## src/rtl/conv1x1_sched.sv

```systemverilog
// Sequencer for one conv1x1_engine: per output channel it loads weight/bias, streams
// every pixel of the shared feature buffer through a 2-entry skid FIFO, then drains.
`timescale 1ns/1ps
module conv1x1_sched #(
    parameter int DATA_WIDTH = 8,
    parameter int WGT_WIDTH  = 8,
    parameter int BIAS_WIDTH = 16,
    parameter int PIX_AW     = 10,
    parameter int CH_AW      = 6
) (
    input  logic                  clk,
    input  logic                  rst_n,
    input  logic                  start,
    input  logic [PIX_AW-1:0]     cfg_num_pix,
    input  logic [CH_AW-1:0]      cfg_num_ch,
    output logic                  busy,
    output logic                  done,
    output logic [CH_AW-1:0]      cur_ch,
    output logic                  prm_rd,
    output logic [CH_AW-1:0]      prm_addr,
    input  logic [WGT_WIDTH-1:0]  prm_weight,
    input  logic [BIAS_WIDTH-1:0] prm_bias,
    output logic                  buf_rd,
    output logic [PIX_AW-1:0]     buf_addr,
    input  logic [DATA_WIDTH-1:0] buf_data,
    output logic                  eng_config_en,
    output logic [WGT_WIDTH-1:0]  eng_weight,
    output logic [BIAS_WIDTH-1:0] eng_bias,
    output logic [DATA_WIDTH-1:0] eng_din,
    output logic                  eng_din_valid,
    input  logic                  eng_din_ready,
    input  logic                  eng_dout_valid,
    input  logic                  eng_dout_ready,
    output logic [2:0]            dbg_state
);

    typedef enum logic [2:0] {
        S_IDLE, S_LOAD_REQ, S_LOAD_CFG, S_STREAM, S_DRAIN, S_DONE
    } state_t;

    state_t                r_state;
    state_t                w_next;
    logic [PIX_AW-1:0]     r_num_pix;
    logic [CH_AW-1:0]      r_num_ch;
    logic [CH_AW-1:0]      r_cur_ch;
    logic [PIX_AW:0]       r_rd_cnt;
    logic                  r_rd_pending;
    logic [DATA_WIDTH-1:0] r_fifo [2];
    logic                  r_wr_ptr;
    logic                  r_rd_ptr;
    logic [1:0]            r_fifo_cnt;
    logic [1:0]            r_inflight;

    logic w_buf_rd, w_last_rd, w_fifo_empty, w_bypass, w_push, w_pop;
    logic w_accept, w_retire, w_drained;

    // Valid/ready: a word moves across eng_din only in a cycle where eng_din_valid and
    // eng_din_ready are both high; while valid is high and ready low, eng_din holds.
    // Credit rule: words in flight from the buffer plus words queued never exceed two.
    assign w_buf_rd     = (r_state == S_STREAM) && (r_rd_cnt <= {1'b0, r_num_pix})
                          && ((r_fifo_cnt + {1'b0, r_rd_pending}) < 2'd2);
    assign w_last_rd    = w_buf_rd && (r_rd_cnt[PIX_AW-1:0] == r_num_pix);
    assign w_fifo_empty = (r_fifo_cnt == 2'd0);
    // Returning data goes straight to the engine when nothing is queued ahead of it.
    assign w_bypass     = w_fifo_empty && r_rd_pending && eng_din_ready;
    assign w_push       = r_rd_pending && !w_bypass;
    assign w_pop        = !w_fifo_empty && eng_din_ready;
    assign w_accept     = eng_din_valid && eng_din_ready;
    assign w_retire     = eng_dout_valid && eng_dout_ready;
    assign w_drained    = w_fifo_empty && !r_rd_pending && (r_inflight == 2'd0);

    always_comb begin
        w_next        = r_state;
        busy          = (r_state != S_IDLE);
        done          = (r_state == S_DONE);
        prm_rd        = (r_state == S_LOAD_REQ);
        eng_config_en = (r_state == S_LOAD_CFG);
        buf_rd        = w_buf_rd;
        buf_addr      = w_buf_rd ? r_rd_cnt[PIX_AW-1:0] : '0;
        eng_din_valid = !w_fifo_empty || r_rd_pending;
        eng_din       = '0;
        if (!w_fifo_empty) eng_din = r_fifo[r_rd_ptr];
        else if (r_rd_pending) eng_din = buf_data;
        case (r_state)
            S_IDLE:     if (start) w_next = S_LOAD_REQ;
            S_LOAD_REQ: w_next = S_LOAD_CFG;
            S_LOAD_CFG: w_next = S_STREAM;
            S_STREAM:   if (w_last_rd) w_next = S_DRAIN;
            S_DRAIN:    if (w_drained) w_next = (r_cur_ch == r_num_ch) ? S_DONE : S_LOAD_REQ;
            S_DONE:     w_next = S_IDLE;
            default:    w_next = S_IDLE;
        endcase
    end

    assign cur_ch     = r_cur_ch;
    assign prm_addr   = r_cur_ch;
    assign eng_weight = prm_weight;
    assign eng_bias   = prm_bias;
    assign dbg_state  = r_state;

    always_ff @(posedge clk or negedge rst_n) begin
        if (!rst_n) begin
            r_state      <= S_IDLE;
            r_num_pix    <= '0;
            r_num_ch     <= '0;
            r_cur_ch     <= '0;
            r_rd_cnt     <= '0;
            r_rd_pending <= 1'b0;
            r_fifo[0]    <= '0;
            r_fifo[1]    <= '0;
            r_wr_ptr     <= 1'b0;
            r_rd_ptr     <= 1'b0;
            r_fifo_cnt   <= 2'd0;
            r_inflight   <= 2'd0;
        end else begin
            r_state      <= w_next;
            r_rd_pending <= w_buf_rd;
            if (r_state == S_IDLE && start) begin
                r_num_pix <= cfg_num_pix;
                r_num_ch  <= cfg_num_ch;
                r_cur_ch  <= '0;
            end
            if (r_state == S_DRAIN && w_drained && r_cur_ch != r_num_ch)
                r_cur_ch <= r_cur_ch + {{(CH_AW-1){1'b0}}, 1'b1};
            if (r_state == S_LOAD_CFG)
                r_rd_cnt <= '0;
            else if (w_buf_rd)
                r_rd_cnt <= r_rd_cnt + {{PIX_AW{1'b0}}, 1'b1};
            if (w_push) begin
                r_fifo[r_wr_ptr] <= buf_data;
                r_wr_ptr         <= ~r_wr_ptr;
            end
            if (w_pop)
                r_rd_ptr <= ~r_rd_ptr;
            case ({w_push, w_pop})
                2'b10:   r_fifo_cnt <= r_fifo_cnt + 2'd1;
                2'b01:   r_fifo_cnt <= r_fifo_cnt - 2'd1;
                default: r_fifo_cnt <= r_fifo_cnt;
            endcase
            // Tracks pixels inside the engine so config never changes under them.
            case ({w_accept, w_retire})
                2'b10:   r_inflight <= r_inflight + 2'd1;
                2'b01:   r_inflight <= r_inflight - 2'd1;
                default: r_inflight <= r_inflight;
            endcase
        end
    end

endmodule

```

## config.mk

```make
export PLATFORM = ihp-sg13g2
export DESIGN_NAME = conv1x1_sched
export DESIGN_NICKNAME = d
export VERILOG_FILES = /design/src/rtl/conv1x1_sched.sv
export SDC_FILE = /design/constraint.sdc
export NUM_CORES = 1
export LEC_CHECK = 0
export BUFFER_PORTS_ARGS = -buffer_cell sg13g2_buf_2
export CAP_MARGIN = 5
export CORE_MARGIN = 17
export CORE_UTILIZATION = 29
export CTS_CLUSTER_SIZE = 7
export DETAILED_ROUTE_END_ITERATION = 12
export HOLD_SLACK_MARGIN = 0.06
export PLACE_DENSITY = 0.53
export SYNTH_ARGS = -nofsm -noshare
export SYNTH_HDL_FRONTEND = slang
export SYNTH_SLANG_ARGS = --single-unit
```

## constraint.sdc

```tcl
create_clock -name clk -period 3.2 [get_ports clk]
set_clock_uncertainty 0.2 [all_clocks]
set_input_delay 0.48 -clock clk [delete_from_list [all_inputs] [get_ports clk]]
set_output_delay 0.48 -clock clk [all_outputs]
set_load 0.02 [all_outputs]
```

==> results by stage, run 1 <==
Worst setup path:
- The most common cell type on the critical path is sg13g2_buf_1.
- For the worst setup path, the data required time is 2520 ps.
- The critical path in this run is classified as reg -> out.
- STA classifies the critical path startpoint as a register.
- Data arrives at the worst endpoint at 1850 ps.
- The kind of cell adding the most delay to the critical path is simple AND/OR/NAND/NOR gates.
- Of all nets on the critical path, the largest fanout is 8.
- The critical path goes through nor2b_1 -> nor4_1 -> and2_1 -> a221oi_1 -> o21ai_1 -> buf_1 -> buf_1 -> nor2_1 -> buf_2.
- The slowest cell on the critical path is sg13g2_o21ai_1.
- In this design, the stage delay of the slowest critical-path cell is 270 ps.
- The critical path endpoint category is an output port.
- The critical path contains buffers and inverters numbering 3 combined.

Die:
- The overall die area is 31200 um2.
- The I/O pin count is 117.
- The initial utilization of the core area, before any placement, comes to 29.6%.
- The number of well-tap cells placed is 0.
- The core footprint is 19900 um2.
- Measured along the y axis, the die boundary spans 177 um.
- The floorplan has 37 rows.
- The die outline width is 177 um.

Final layout:
- The share of post-route cells with drive strength above 1 is 21.5%.
- Leaving out fill and tap cells, the most frequent cell in the layout is sg13g2_buf_2.
- The number of antenna diodes in the final layout is 0.
- In the layout the commonest cells are 68 x sg13g2_buf_2, 59 x sg13g2_dfrbpq_1, 37 x sg13g2_mux2_1.
- The filler cells instantiated in the layout total 1281.
- At the end of the flow, the number of nets in the layout was 465.
- The area overhead of the layout relative to synthesis is 20.0%.
- The utilization after layout is 35.6%.

Routing:
- The number of detailed-routing iterations run before antenna repair is 4.
- The routed design has 11200 um of wire.
- Dividing the detail-routed wire length by the instance count gives 27.0 um.
- Using the TritonRoute via totals, the vias-per-cell ratio works out to 6.07.
- The final routed DRC violation total is 0.
- Detailed routing inserted a total of 2515 vias.
- The number of nets with antenna violations after detailed routing is 0.
- After the first detailed-routing iteration, the DRC count stood at 72.

STA:
- The final period demand of the worst path is 2530 ps.
- Setup repair after global routing left no endpoint under its margin.
- The slew at the pin with the worst max-slew slack is 499 ps.
- The number of max-fanout violations in the final report is 1.
- The normalized max-slew margin is 80.1%.
- The number of max-slew violations in the final report came to 0.
- Setup violations remaining at the end of the flow were counted as 0.
- For this run, the top clock speed supported by timing is 0.395 GHz.
- Setup total negative slack on the finished layout was measured at 0 ps.
- The number of failing hold endpoints at the final stage is 0.
- The worst-case hold slack is 78.4 ps.
- The worst path uses 79.1% of the clock period.

Synthesis:
- The total number of yosys warnings is 1.
- The post-synthesis register bit count is 59.
- Ranked by total cell area, the synthesized netlist is headed by sg13g2_dfrbpq_1 49%, sg13g2_mux2_1 11%, sg13g2_o21ai_1 4.9%.
- After synthesis the cells add up to 5890 um2.
- The mean post-synth cell area is 17.1 um2.
- The post-synthesis sequential area ratio is 49.1%.
- Summed over its instances, the top area cell type makes up 49.1% of the synthesized netlist area.
- sg13g2_dfrbpq_1 takes more of the synthesized area than any other cell.
- Counting every net in the synthesized netlist gives 399.
- The gate count after technology mapping is 345.
- The dominant synthesized flop cell is sg13g2_dfrbpq_1.
- After synthesis, the netlist uses 32 different library cells.

Global routing:
- The global-route Metal3 utilization is 8.24%.
- The largest net degree at the start of global routing is 17.
- The overall track demand over capacity in global routing is 4.94%.
- The highest-utilization routing layer at the global route stage is Metal2.
- The global-route congestion overflow total is 0.
- The number of antenna violations at the first check in global routing came to 0.
- The Metal2 global-route usage is 11.8%.
- Global routing used 0.0870% of the available Metal4 tracks.
- The number of global-route vias before repair is 2676.
- The first global-routing pass estimated 17400 um of wire.

Run:
- The number of max-cap violations is 0.

Clock tree:
- Clock tree synthesis inserted a total of 17 buffers.
- After clock tree synthesis, the repair step resized 0 gates.
- The clock root buffer is sg13g2_buf_8.
- The number of sinks driven by the clock tree is 59.
- Clock-pin slew was measured on the worst setup and hold paths at 30 ps.
- The maximum count of clock buffers along a single path is 2.
- The count of hold buffers inserted by post-cts repair is 0.
- At the later pin of the worst-skew pair, clock insertion delay measures 290 ps.
- The CTS tree is done.
- CTS built an H-tree with a depth of 4.
- After clock tree synthesis, the setup repair step added 0 buffers.

Placed design:
- The placer's final routability congestion estimate is 0.501.
- The count of buffers from port buffering is 68.
- Summed over all nets, the half-perimeter wirelength after detailed placement is 8630 um.

Worst hold path:
- In this run the worst hold path is classified as reg -> reg.

Status:
- The flow ran to the end, but the final reports show violations.
- The final reports fail on max-fanout violations.

Pwr:
- The leakage power is 845 nW.
- The ratio of total power to cell area is 552 nW/um2.
- VDD sags by at most 2.67 mV.
## synth_stat cells, types with 3 or more instances
library cell / number
sg13g2_nor2b_1: 21
sg13g2_nor2_1: 21
sg13g2_nor3_1: 6
sg13g2_a22oi_1: 3
sg13g2_or2_1: 3
sg13g2_buf_1: 39
sg13g2_xnor2_1: 7
sg13g2_or4_1: 3
sg13g2_nand3b_1: 5
sg13g2_xor2_1: 10
sg13g2_o21ai_1: 32
sg13g2_dfrbpq_1: 59
sg13g2_nand4_1: 3
sg13g2_inv_1: 17
sg13g2_nand2_1: 14
sg13g2_a21o_1: 5
sg13g2_a21oi_1: 18
sg13g2_nand3_1: 15
sg13g2_mux2_1: 37
sg13g2_nand2b_1: 8
sg13g2_and2_1: 6
## sequential cells by signal, indices dropped and copies added, names as in the netlist
name / cells
r_rd_pending: 1
r_num_ch: 6
r_num_pix: 10
cur_ch: 6
r_fifo: 16
r_wr_ptr: 1
dbg_state: 3
r_fifo_cnt: 2
r_inflight: 2
r_rd_cnt: 11
r_rd_ptr: 1
## metal layers
layer | routed length, um | vias to the layer above | part of all wire (%)
Metal5 | 0 | - | 0
Metal4 | 183 | 0 | 1.6
Metal3 | 5140 | 31 | 46
Metal2 | 5830 | 1152 | 52
Metal1 | - | 1332 | -
## final timing paths
path	slack, ps	cells past startpoint	endpoint	startpoint
max in group asynchronous	1850	4	r_fifo[14]$_DFFE_PN0P_	rst_n
max reg2reg	1180	9	r_rd_cnt[1]$_DFFE_PN0P_	r_rd_cnt[8]$_DFFE_PN0P_
min	80	1	r_inflight[1]$_DFFE_PN0P_	r_inflight[1]$_DFFE_PN0P_
min in group asynchronous	240	1	r_num_pix[1]$_DFFE_PN0P_	rst_n
max	670	9	buf_addr[2]	r_rd_cnt[8]$_DFFE_PN0P_
min reg2reg	80	1	r_inflight[1]$_DFFE_PN0P_	r_inflight[1]$_DFFE_PN0P_
## cell type report
type	instances	area, um2	share of cell area, %
repair buffers	89	769	10.9
inverters	17	92.5	1.31
clock buffers	17	749	10.6
multi-input cells	227	2540	36.0
flip-flops and latches	59	2890	40.9
clock inverters	5	27.2	0.385
## worst register-to-register path: cells and delay by family (launching register included)
| family | cells | stage delay, ps |
|---|---|---|
| compound gates | 3 | 470 |
| simple gates | 3 | 470 |
| buf+inv | 2 | 380 |
| flops | 1 | 220 |
| mux | 1 | 180 |
## power by group
part           internal [mW]  switching (mW)
clock                  0.751           0.282
sequential              1.45           0.170
combinational          0.597           0.655
## stage by stage
| step | total power [mW] | instance area (um2) | setup slack (ps) | instances |
|---|---|---|---|---|
| floorplan | 2.62 | 5890 | 1230 | 345 |
| global placement | 2.88 | 6290 | 1020 | 392 |
| detailed placement | 2.89 | 6290 | 974 | 392 |
| CTS | 3.94 | 7070 | 641 | 414 |
| global route | 4.12 | 7070 | 493 | 414 |
| finish | 3.90 | 7070 | 669 | 414 |
## cells by family (layout without fill, tap and decap cells)
kind of cell,count (synthesis),count (layout),share of synthesized area [%]
and+or+nand+nor,113,113,17.7
DFF,59,59,49.1
AOI/OAI and AO/OA,60,60,9.82
buffers and inverters,59,128,7.79
muxes,37,37,11.4
xor gates and xnor gates,17,17,4.19
No activity file was read; power rests on OpenSTA's default activity.
==> run 2: changes to the inputs <==
--- a/config.mk
+++ b/config.mk
@@ -5,6 +5,7 @@
 export SDC_FILE = /design/constraint.sdc
 export NUM_CORES = 1
 export LEC_CHECK = 0
+export ABC_AREA = 1
 export BUFFER_PORTS_ARGS = -buffer_cell sg13g2_buf_2
 export CAP_MARGIN = 5
 export CORE_MARGIN = 17
==> constraint.sdc (replaced) <==
create_clock -name clk -period 2.5 [get_ports clk]
set_clock_uncertainty 0.2 [all_clocks]
set_input_delay 0.375 -clock clk [delete_from_list [all_inputs] [get_ports clk]]
set_output_delay 0.375 -clock clk [all_outputs]
set_load 0.02 [all_outputs]
==> results by stage, run 2 <==
Synthesis:
- The number of different library cells in the post-synthesis netlist is 27 (-16%).
- By instance count, the leading cell after synthesis is sg13g2_nand2_1.
- After synthesis, the cell types taking the most area are sg13g2_dfrbpq_1 49%, sg13g2_nand2_1 9.5%, sg13g2_o21ai_1 4.9%.
- The total number of yosys warnings is 1 (unchanged).
- The cell area after synthesis is 5950 um2 (+1.1%).
- The gate count after technology mapping is 419 (+21%).
- The dominant synthesized flop cell is sg13g2_dfrbpq_1.
- The synthesized netlist net count was 473 (+19%).
- The post-synthesis register bit count was 59 (unchanged).
- The mean post-synth cell area is 14.2 um2 (-17%).
- The proportion of netlist area held by the largest area contributor is 48.5% (-0.52 points).
- The commonest cells after synthesis are 78 x sg13g2_nand2_1, 59 x sg13g2_dfrbpq_1, 51 x sg13g2_inv_1, 37 x sg13g2_buf_1, 35 x sg13g2_nor2_1.
- The post-synthesis sequential area ratio is 48.5% (-0.52 points).
- Of all cell types, the one taking the most synthesized area is sg13g2_dfrbpq_1.

Placed design:
- The half-perimeter wire length after detailed placement is 9220 um (+6.9%).
- The placer's final routability congestion estimate is 0.527 (+5.3%).
- The count of buffers from port buffering was 68 (unchanged).
- The post-placement worst setup slack was 500 ps (-474 ps).
- The cell area reported after detailed placement is 6450 um2 (+2.5%).

Routing:
- The Metal4 layer wire length in the routed design is 94 um (-49%).
- The detailed-routed wire length on Metal3 is 5820 um (+13%).
- The via count is 2847 (+13%).
- The final routed DRC violation total is 0 (unchanged).
- The Metal2 wire length came to 5930 um (+1.7%).
- The per-cell routed wire length is 23.5 um (-13%).
- The average vias per placed instance is 5.64 (-7.2%).
- The first-iteration detailed-routing DRC count is 158 (+120%).
- The number of nets with antenna violations after detailed routing is 0 (unchanged).
- The total wire length after detailed routing is 11900 um (+6.2%).
- The number of detailed-routing iterations run before antenna repair came to 4 (unchanged).

Worst setup path:
- The slowest cell on the critical path is sg13g2_dfrbpq_1.
- Traced cell by cell, the critical path runs through inv_1 -> nor2_1 -> nor2_1 -> nand2_1 -> nand2_1 -> nand2_1 -> nand2_1 -> nand2_1 -> nand2_1 -> nand2_1 -> nand2_2 -> nand2_2 -> buf_1 -> nor2_1 -> buf_2.
- The required arrival time at the worst endpoint is 1920 ps (-600 ps).
- In this run the critical register-to-register path is launched from r_rd_cnt[1]$_DFFE_PN0P_.
- The slack of the worst reg-to-reg path was 870 ps (-310 ps).
- The number of cells on the worst reg-to-reg path is 16 (+7).
- The kind of start point of the critical path is a register.
- The critical path data arrival time is 1630 ps (-220 ps).
- The maximum fanout along the worst path is 7 (-1).
- The critical path endpoint category is an output port.
- The total buffers and inverters traversed by the critical path was 3 (unchanged).
- The capturing point of the worst reg2reg path is r_rd_cnt[1]$_DFFE_PN0P_.
- The delay of the slowest cell on the worst path was 210 ps (-60 ps).
- The kind of critical path is reg -> out.
- Broken down by cell family, the worst path's largest delay share belongs to simple AND/OR/NAND/NOR gates.
- The most common cell type on the critical path is sg13g2_nand2_1.

Final layout:
- The layout net count is 556 (+20%).
- The antenna diode instance count is 0 (unchanged).
- The register with the highest flop count is r_fifo.
- The final instance area was 7360 um2 (+4.1%).
- The share of post-route cells with drive strength above 1 is 18.2% (-3.3 points).
- The library cells used most frequently in the layout, excluding fill and tap cells, are 78 x sg13g2_nand2_1, 69 x sg13g2_buf_2, 59 x sg13g2_dfrbpq_1.
- In the final layout, the registers with the most flip-flops are r_fifo x16, r_rd_cnt x11, r_num_pix x10.
- The most common cell after layout, fill and taps aside is sg13g2_nand2_1.
- Relative to the synthesized area, the layout overhead comes to 23.6%.
- The number of flip-flops in the largest register is 16 (unchanged).

STA:
- The normalized max-slew margin is 88.7% (+8.6 points).
- The number of failing hold endpoints at the final stage is 0 (unchanged).
- Setup repair after global routing left no endpoint under its margin.
- The slew at the pin with the worst max-slew slack is 284 ps (-215 ps).
- The worst path uses 88.3% of the clock period.
- The final total negative setup slack was 0 ps (unchanged).
- The final period demand of the worst path is 2210 ps.
- The number of max-fanout violations in the final report is 1 (unchanged).
- The highest clock rate is 0.453 GHz.
- The number of max-slew violations in the final report is 0 (unchanged).
- The final number of setup-violating endpoints is 0 (unchanged).
- The setup slack of the critical path after layout came to 291 ps (-378 ps).

Run:
- The number of max-cap violations was 0 (unchanged).

Status:
- The run finished, with violations left.
- The checks that failed: max-fanout violations.

Die:
- The core footprint is 19900 um2 (+0.34%).
- The vertical extent of the die is 177 um (+0.43%).
- The die outline width is 177 um (+0.43%).
- The site row count is 37 (unchanged).
- The I/O pin count was 117 (unchanged).
- The overall die area was 31400 um2 (+0.87%).
- The number of well-tap cells placed came to 0 (unchanged).
- The starting density of the core is 29.9% (+0.22 points).

Global routing:
- The largest net degree at the start of global routing is 17 (unchanged).
- The number of global-route vias before repair came to 2972 (+11%).
- The overall track demand over capacity in global routing was 5.29% (+0.35 points).
- The global-route wire length before repair is 18800 um (+8.4%).
- The number of antenna violations at the first check in global routing is 0 (unchanged).
- The global-route congestion overflow total is 0 (unchanged).

Clock tree:
- The tree is rooted in a sg13g2_buf_8.
- The maximum count of clock buffers along a single path came to 2 (unchanged).
- The H-tree depth came to 4 (unchanged).
- The insertion delay of the later-clocked pin in the worst-skew pair is 290 ps (about the same).
- The clock-pin slew on the worst setup and hold paths came to 30 ps (about the same).
- The total clock buffers created by CTS is 17 (unchanged).
- TritonCTS built the clock tree.
- The number of sinks driven by the clock tree is 59 (unchanged).

Worst hold path:
- The worst hold path begins at cfg_num_pix[2].
- The path class of the tightest hold or removal check is in -> reg.
- The hold-critical path depth came to 2 (+1).
- The path with the worst hold slack has its endpoint at r_num_pix[2]$_DFFE_PN0P_.

Pwr:
- The overall power was 4.47 mW (+14%).
- The leakage power was 826 nW (-2.2%).
- The maximum vdd ir drop came to 8.05 mV (+200%).
- The ratio of total power to cell area is 607 nW/um2 (+10%).
run 2: metal layers:
metal | share of wire, % | track usage, % | vias to the layer above
Metal3 | 49 | 9.24 | 21
Metal5 | 0 | 0 | -
Metal1 | - | - | 1540
Metal2 | 50 | 12.2 | 1286
Metal4 | 0.79 | 0.0431 | 0
run 2: worst max-delay path by stage:
stage	startpoint	endpoint	slack (ps)	cells after the start
2_1_floorplan	dbg_state[1]$_DFFE_PN0P_	buf_addr[0]	810	7
3_3_place_gp	dbg_state[1]$_DFFE_PN0P_	buf_addr[1]	570	8
3_5_place_dp	dbg_state[1]$_DFFE_PN0P_	buf_addr[0]	500	8
4_1_cts	dbg_state[1]$_DFFE_PN0P_	buf_addr[0]	180	8
5_1_grt	r_rd_cnt[1]$_DFFE_PN0P_	buf_addr[0]	60	12
6_report	r_rd_cnt[1]$_DFFE_PN0P_	buf_addr[0]	290	15
run 2: layout make-up:
| class | count | area, um2 |
|---|---|---|
| clock buffer | 17 | 749 |
| clock inverter | 5 | 27.2 |
| fill | 1319 | 12600 |
| inverter | 51 | 278 |
| multi-input combinational | 269 | 2470 |
| sequential | 59 | 2890 |
| timing repair buffer | 104 | 943 |
run 2: logic make-up after synthesis:
| group | after synthesis | share of synthesized area (%) |
|---|---|---|
| mux | 10 | 3.05 |
| flops | 59 | 48.5 |
| buf+inv | 91 | 9.96 |
| simple gates | 192 | 26.7 |
| compound gates | 53 | 8.35 |
| xor+xnor | 14 | 3.41 |
run 2: report_power, final:
part	switching, mW	internal, mW	total [mW]
registers	0.158	1.78	1.94
logic	0.695	0.509	1.20
clock network	0.362	0.961	1.32
total	1.22	3.25	4.47
run 2: what timing repair did:
item	in CTS	in global routing
hold endpoints to repair	6	1
resized for setup	0	0
hold buffers	6	1
setup endpoints to repair	0	3
setup buffers	0	2
run 2: metrics by stage:
step                hold WS, ps  std cells  utilization, %
finish                     79.3        505            36.9
global route               62.3        505            36.9
CTS                        63.9        502            36.7
detailed placement         75.3        474            32.4
global placement           72.8        474            32.4
floorplan                  59.1        419               -
==> run 3: changes to the inputs <==
--- a/config.mk
+++ b/config.mk
@@ -12,8 +12,9 @@
 export CORE_UTILIZATION = 29
 export CTS_CLUSTER_SIZE = 7
 export DETAILED_ROUTE_END_ITERATION = 12
+export GPL_TIMING_DRIVEN = 0
 export HOLD_SLACK_MARGIN = 0.06
-export PLACE_DENSITY = 0.53
+export PLACE_DENSITY = 0.52
 export SYNTH_ARGS = -nofsm -noshare
 export SYNTH_HDL_FRONTEND = slang
 export SYNTH_SLANG_ARGS = --single-unit
==> results by stage, run 3 (synthesis results as in run 2) <==
Status:
- The run finished, with violations left.
- The checks that failed: max-fanout violations.

Routing:
- The via count was 3040 (+6.8%).
- The final routed DRC violation total is 0 (unchanged).
- The highest layer touched by signal routing is Metal5.
- The average vias per placed instance is 5.42 (-3.9%).
- The per-cell routed wire length was 24.9 um (+6.1%).
- The Metal4 layer wire length in the routed design came to 122 um (+30%).
- The number of detailed-routing iterations run before antenna repair is 4 (unchanged).
- The number of nets with antenna violations after detailed routing is 0 (unchanged).
- The first-iteration detailed-routing DRC count is 119 (-25%).
- The detailed-routed wire length on Metal3 is 6380 um (+9.5%).
- The Metal2 wire length is 7460 um (+26%).
- The total wire length after detailed routing is 14000 um (+18%).

Worst setup path:
- The slowest cell on the critical path is sg13g2_dfrbpq_1.
- The total buffers and inverters traversed by the critical path is 5 (+2).
- The kind of start point of the critical path is a register.
- The maximum fanout along the worst path is 8 (+1).
- The critical path data arrival time is 1760 ps (+130 ps).
- The number of cells on the worst reg-to-reg path is 8 (-8).
- The required arrival time at the worst endpoint is 1920 ps (about the same).
- The kind of cell with the highest combined delay along the critical path is simple AND/OR/NAND/NOR gates.
- The delay of the slowest cell on the worst path is 220 ps (about the same).
- The kind of critical path is reg -> out.
- Traced cell by cell, the critical path runs through inv_2 -> o21ai_1 -> nor4_2 -> nand2_1 -> nor2_2 -> nor2b_1 -> nand2_2 -> buf_4 -> nand2_2 -> buf_4 -> buf_2 -> nor2_1 -> buf_2.
- The critical path endpoint category is an output port.
- The number of stages on the worst setup path was 13 (-2).
- The slack of the worst reg-to-reg path is 690 ps (-180 ps).

Final layout:
- The total area of sequential cells is 2890 um2 (unchanged).
- The antenna diode instance count is 0 (unchanged).
- The register with the highest flop count is r_fifo.
- The number of flip-flops in the largest register is 16 (unchanged).
- The most common cell after layout, fill and taps aside is sg13g2_buf_2.
- The multi-input logic area is 2490 um2 (+0.73%).
- The area overhead of the layout relative to synthesis is 31.8%.
- In the layout the commonest cells are 94 x sg13g2_buf_2, 78 x sg13g2_nand2_1, 59 x sg13g2_dfrbpq_1.
- The share of post-route cells with drive strength above 1 is 22.5% (+4.2 points).
- The largest registers in the layout are r_fifo x16, r_rd_cnt x11, r_num_pix x10.
- The utilization after layout came to 39.4% (+2.4 points).
- The final standard cell count with taps included and fillers excluded is 561 (+11%).
- The layout net count is 612 (+10%).
- The number of fillers in the final layout was 1316 (-0.23%).

Global routing:
- The overall track demand over capacity in global routing was 6.08% (+0.79 points).
- The global-route congestion overflow total is 0 (unchanged).
- The number of global-route vias before repair is 3313 (+11%).
- The largest net degree at the start of global routing is 17 (unchanged).
- The number of antenna violations at the first check in global routing is 0 (unchanged).
- The global-route wire length before repair came to 21400 um (+14%).

STA:
- The number of failing hold endpoints at the final stage is 0 (unchanged).
- Setup repair after global routing left no endpoint under its margin.
- The final total negative setup slack is 0 ps (unchanged).
- The final number of setup-violating endpoints is 0 (unchanged).
- The post-route fraction of the period consumed by the critical path is 93.4% (+5.0 points).
- The highest clock rate is 0.428 GHz (-5.4%).
- The final period demand of the worst path was 2330 ps (+125 ps).
- The normalized max-slew margin is 88.1% (-0.60 points).
- The setup slack of the critical path after layout is 166 ps (-125 ps).
- The number of max-fanout violations in the final report came to 1 (unchanged).
- The number of max-slew violations in the final report is 0 (unchanged).
- The slew at the pin with the worst max-slew slack is 299 ps (+14.9 ps).

Pwr:
- The fraction of power consumed by the clock network is 28.9% (-0.7 points).
- The ratio of total power to cell area is 582 nW/um2 (-4.2%).
- The fraction of power consumed by sequential logic came to 42.5% (-1.0 points).
- The leakage power is 796 nW (-3.6%).
- The relative contribution of combinational cells to total power is 28.6% (+1.7 points).
- The switching power summed over all nets is 1.26 mW (+4.1%).
- The maximum vdd ir drop was 12.8 mV (+59%).
- The overall power is 4.56 mW (+2.1%).
- The total internal power is 3.30 mW (+1.4%).
- The switching share of power is 27.7% (+0.52 points).

Clock tree:
- The insertion delay of the later-clocked pin in the worst-skew pair is 290 ps (about the same).
- The post-CTS setup buffer count is 0 (unchanged).
- The maximum count of clock buffers along a single path is 2 (unchanged).
- The number of sinks driven by the clock tree is 59 (unchanged).
- The clock root buffer is sg13g2_buf_8.
- The total clock buffers created by CTS is 17 (unchanged).
- The clock-pin slew on the worst setup and hold paths was 30 ps (about the same).
- TritonCTS built the clock tree.
- The H-tree depth was 4 (unchanged).

Worst hold path:
- The hold-critical path depth is 3 (+1).
- The type of the worst min-delay path is in -> reg.

Placed design:
- The count of placed standard cells including taps was 534 (+13%).
- The half-perimeter wire length after detailed placement is 11100 um (+20%).
- The placer's final routability congestion estimate was 0.534 (+1.3%).
- The post-placement worst setup slack was 263 ps (-237 ps).
- The count of buffers from port buffering is 92 (+35%).

Die:
- The starting density of the core was 29.9% (unchanged).
- The number of well-tap cells placed is 0 (unchanged).
- The I/O pin count is 117 (unchanged).
- The vertical extent of the die was 177 um (unchanged).
- The die outline width is 177 um (unchanged).
- The site row count was 37 (unchanged).
- The core footprint was 19900 um2 (unchanged).
- The overall die area was 31400 um2 (unchanged).

Run:
- The number of max-cap violations came to 0 (unchanged).
## run 3: area by class of cell
type / count / area share [%]
clock buffers: 17 / 9.55
flip-flops and latches: 59 / 36.8
clock inverters: 5 / 0.347
plain buffers: 40 / 4.02
repair buffers: 120 / 13.9
inverters: 51 / 3.61
multi-input cells: 269 / 31.7
## run 3: per-stage QoR
stage / area [um2] / hold slack [ps]
final: 7850 / 75.8
after global routing: 7850 / 61.3
after CTS: 7810 / 62.9
after detailed placement: 6960 / 78.6
after global placement: 6790 / 73.4
after floorplan: 5950 / 59.1
## run 3: power groups by stage
stage	clock network (mW)	logic (mW)	registers (mW)
after floorplan	0	0.848	1.93
after global placement	0	1.25	1.94
after detailed placement	0	1.31	1.95
after CTS	1.34	1.32	1.94
after global routing	1.38	1.46	1.97
final	1.32	1.31	1.94
## run 3: final timing paths
check	startpoint	to
max	r_rd_cnt[8]$_DFFE_PN0P_	buf_addr[4]
min	cfg_num_pix[3]	r_num_pix[3]$_DFFE_PN0P_
max reg2reg	dbg_state[1]$_DFFE_PN0P_	dbg_state[2]$_DFFE_PN0P_
min reg2reg	r_fifo[4]$_DFFE_PN0P_	r_fifo[4]$_DFFE_PN0P_
max in group asynchronous	rst_n	r_num_ch[0]$_DFFE_PN0P_
min in group asynchronous	rst_n	r_wr_ptr$_DFFE_PN0P_
## run 3: worst reg2reg max path: stages (launching register included)
cell and delay, ps:
sg13g2_dfrbpq_1 230, sg13g2_inv_1 110, sg13g2_nor3_1 240, sg13g2_inv_1 100, sg13g2_nor4_2 180, sg13g2_buf_2 130
sg13g2_buf_1 170, sg13g2_nand2_1 140, sg13g2_a221oi_1 150
## run 3: per-layer routing
| metal | up-vias | GRT usage, % |
|---|---|---|
| Metal1 | 1653 | - |
| Metal2 | 1349 | 14.6 |
| Metal3 | 36 | 10.1 |
| Metal4 | 2 | 0.0287 |
| Metal5 | - | 0 |
## run 3: timing repair
action,CTS,global route
setup endpoints to repair,8,8
hold endpoints to repair,4,1
hold buffers,4,1
pin swaps,0,2
resized for setup,2,7
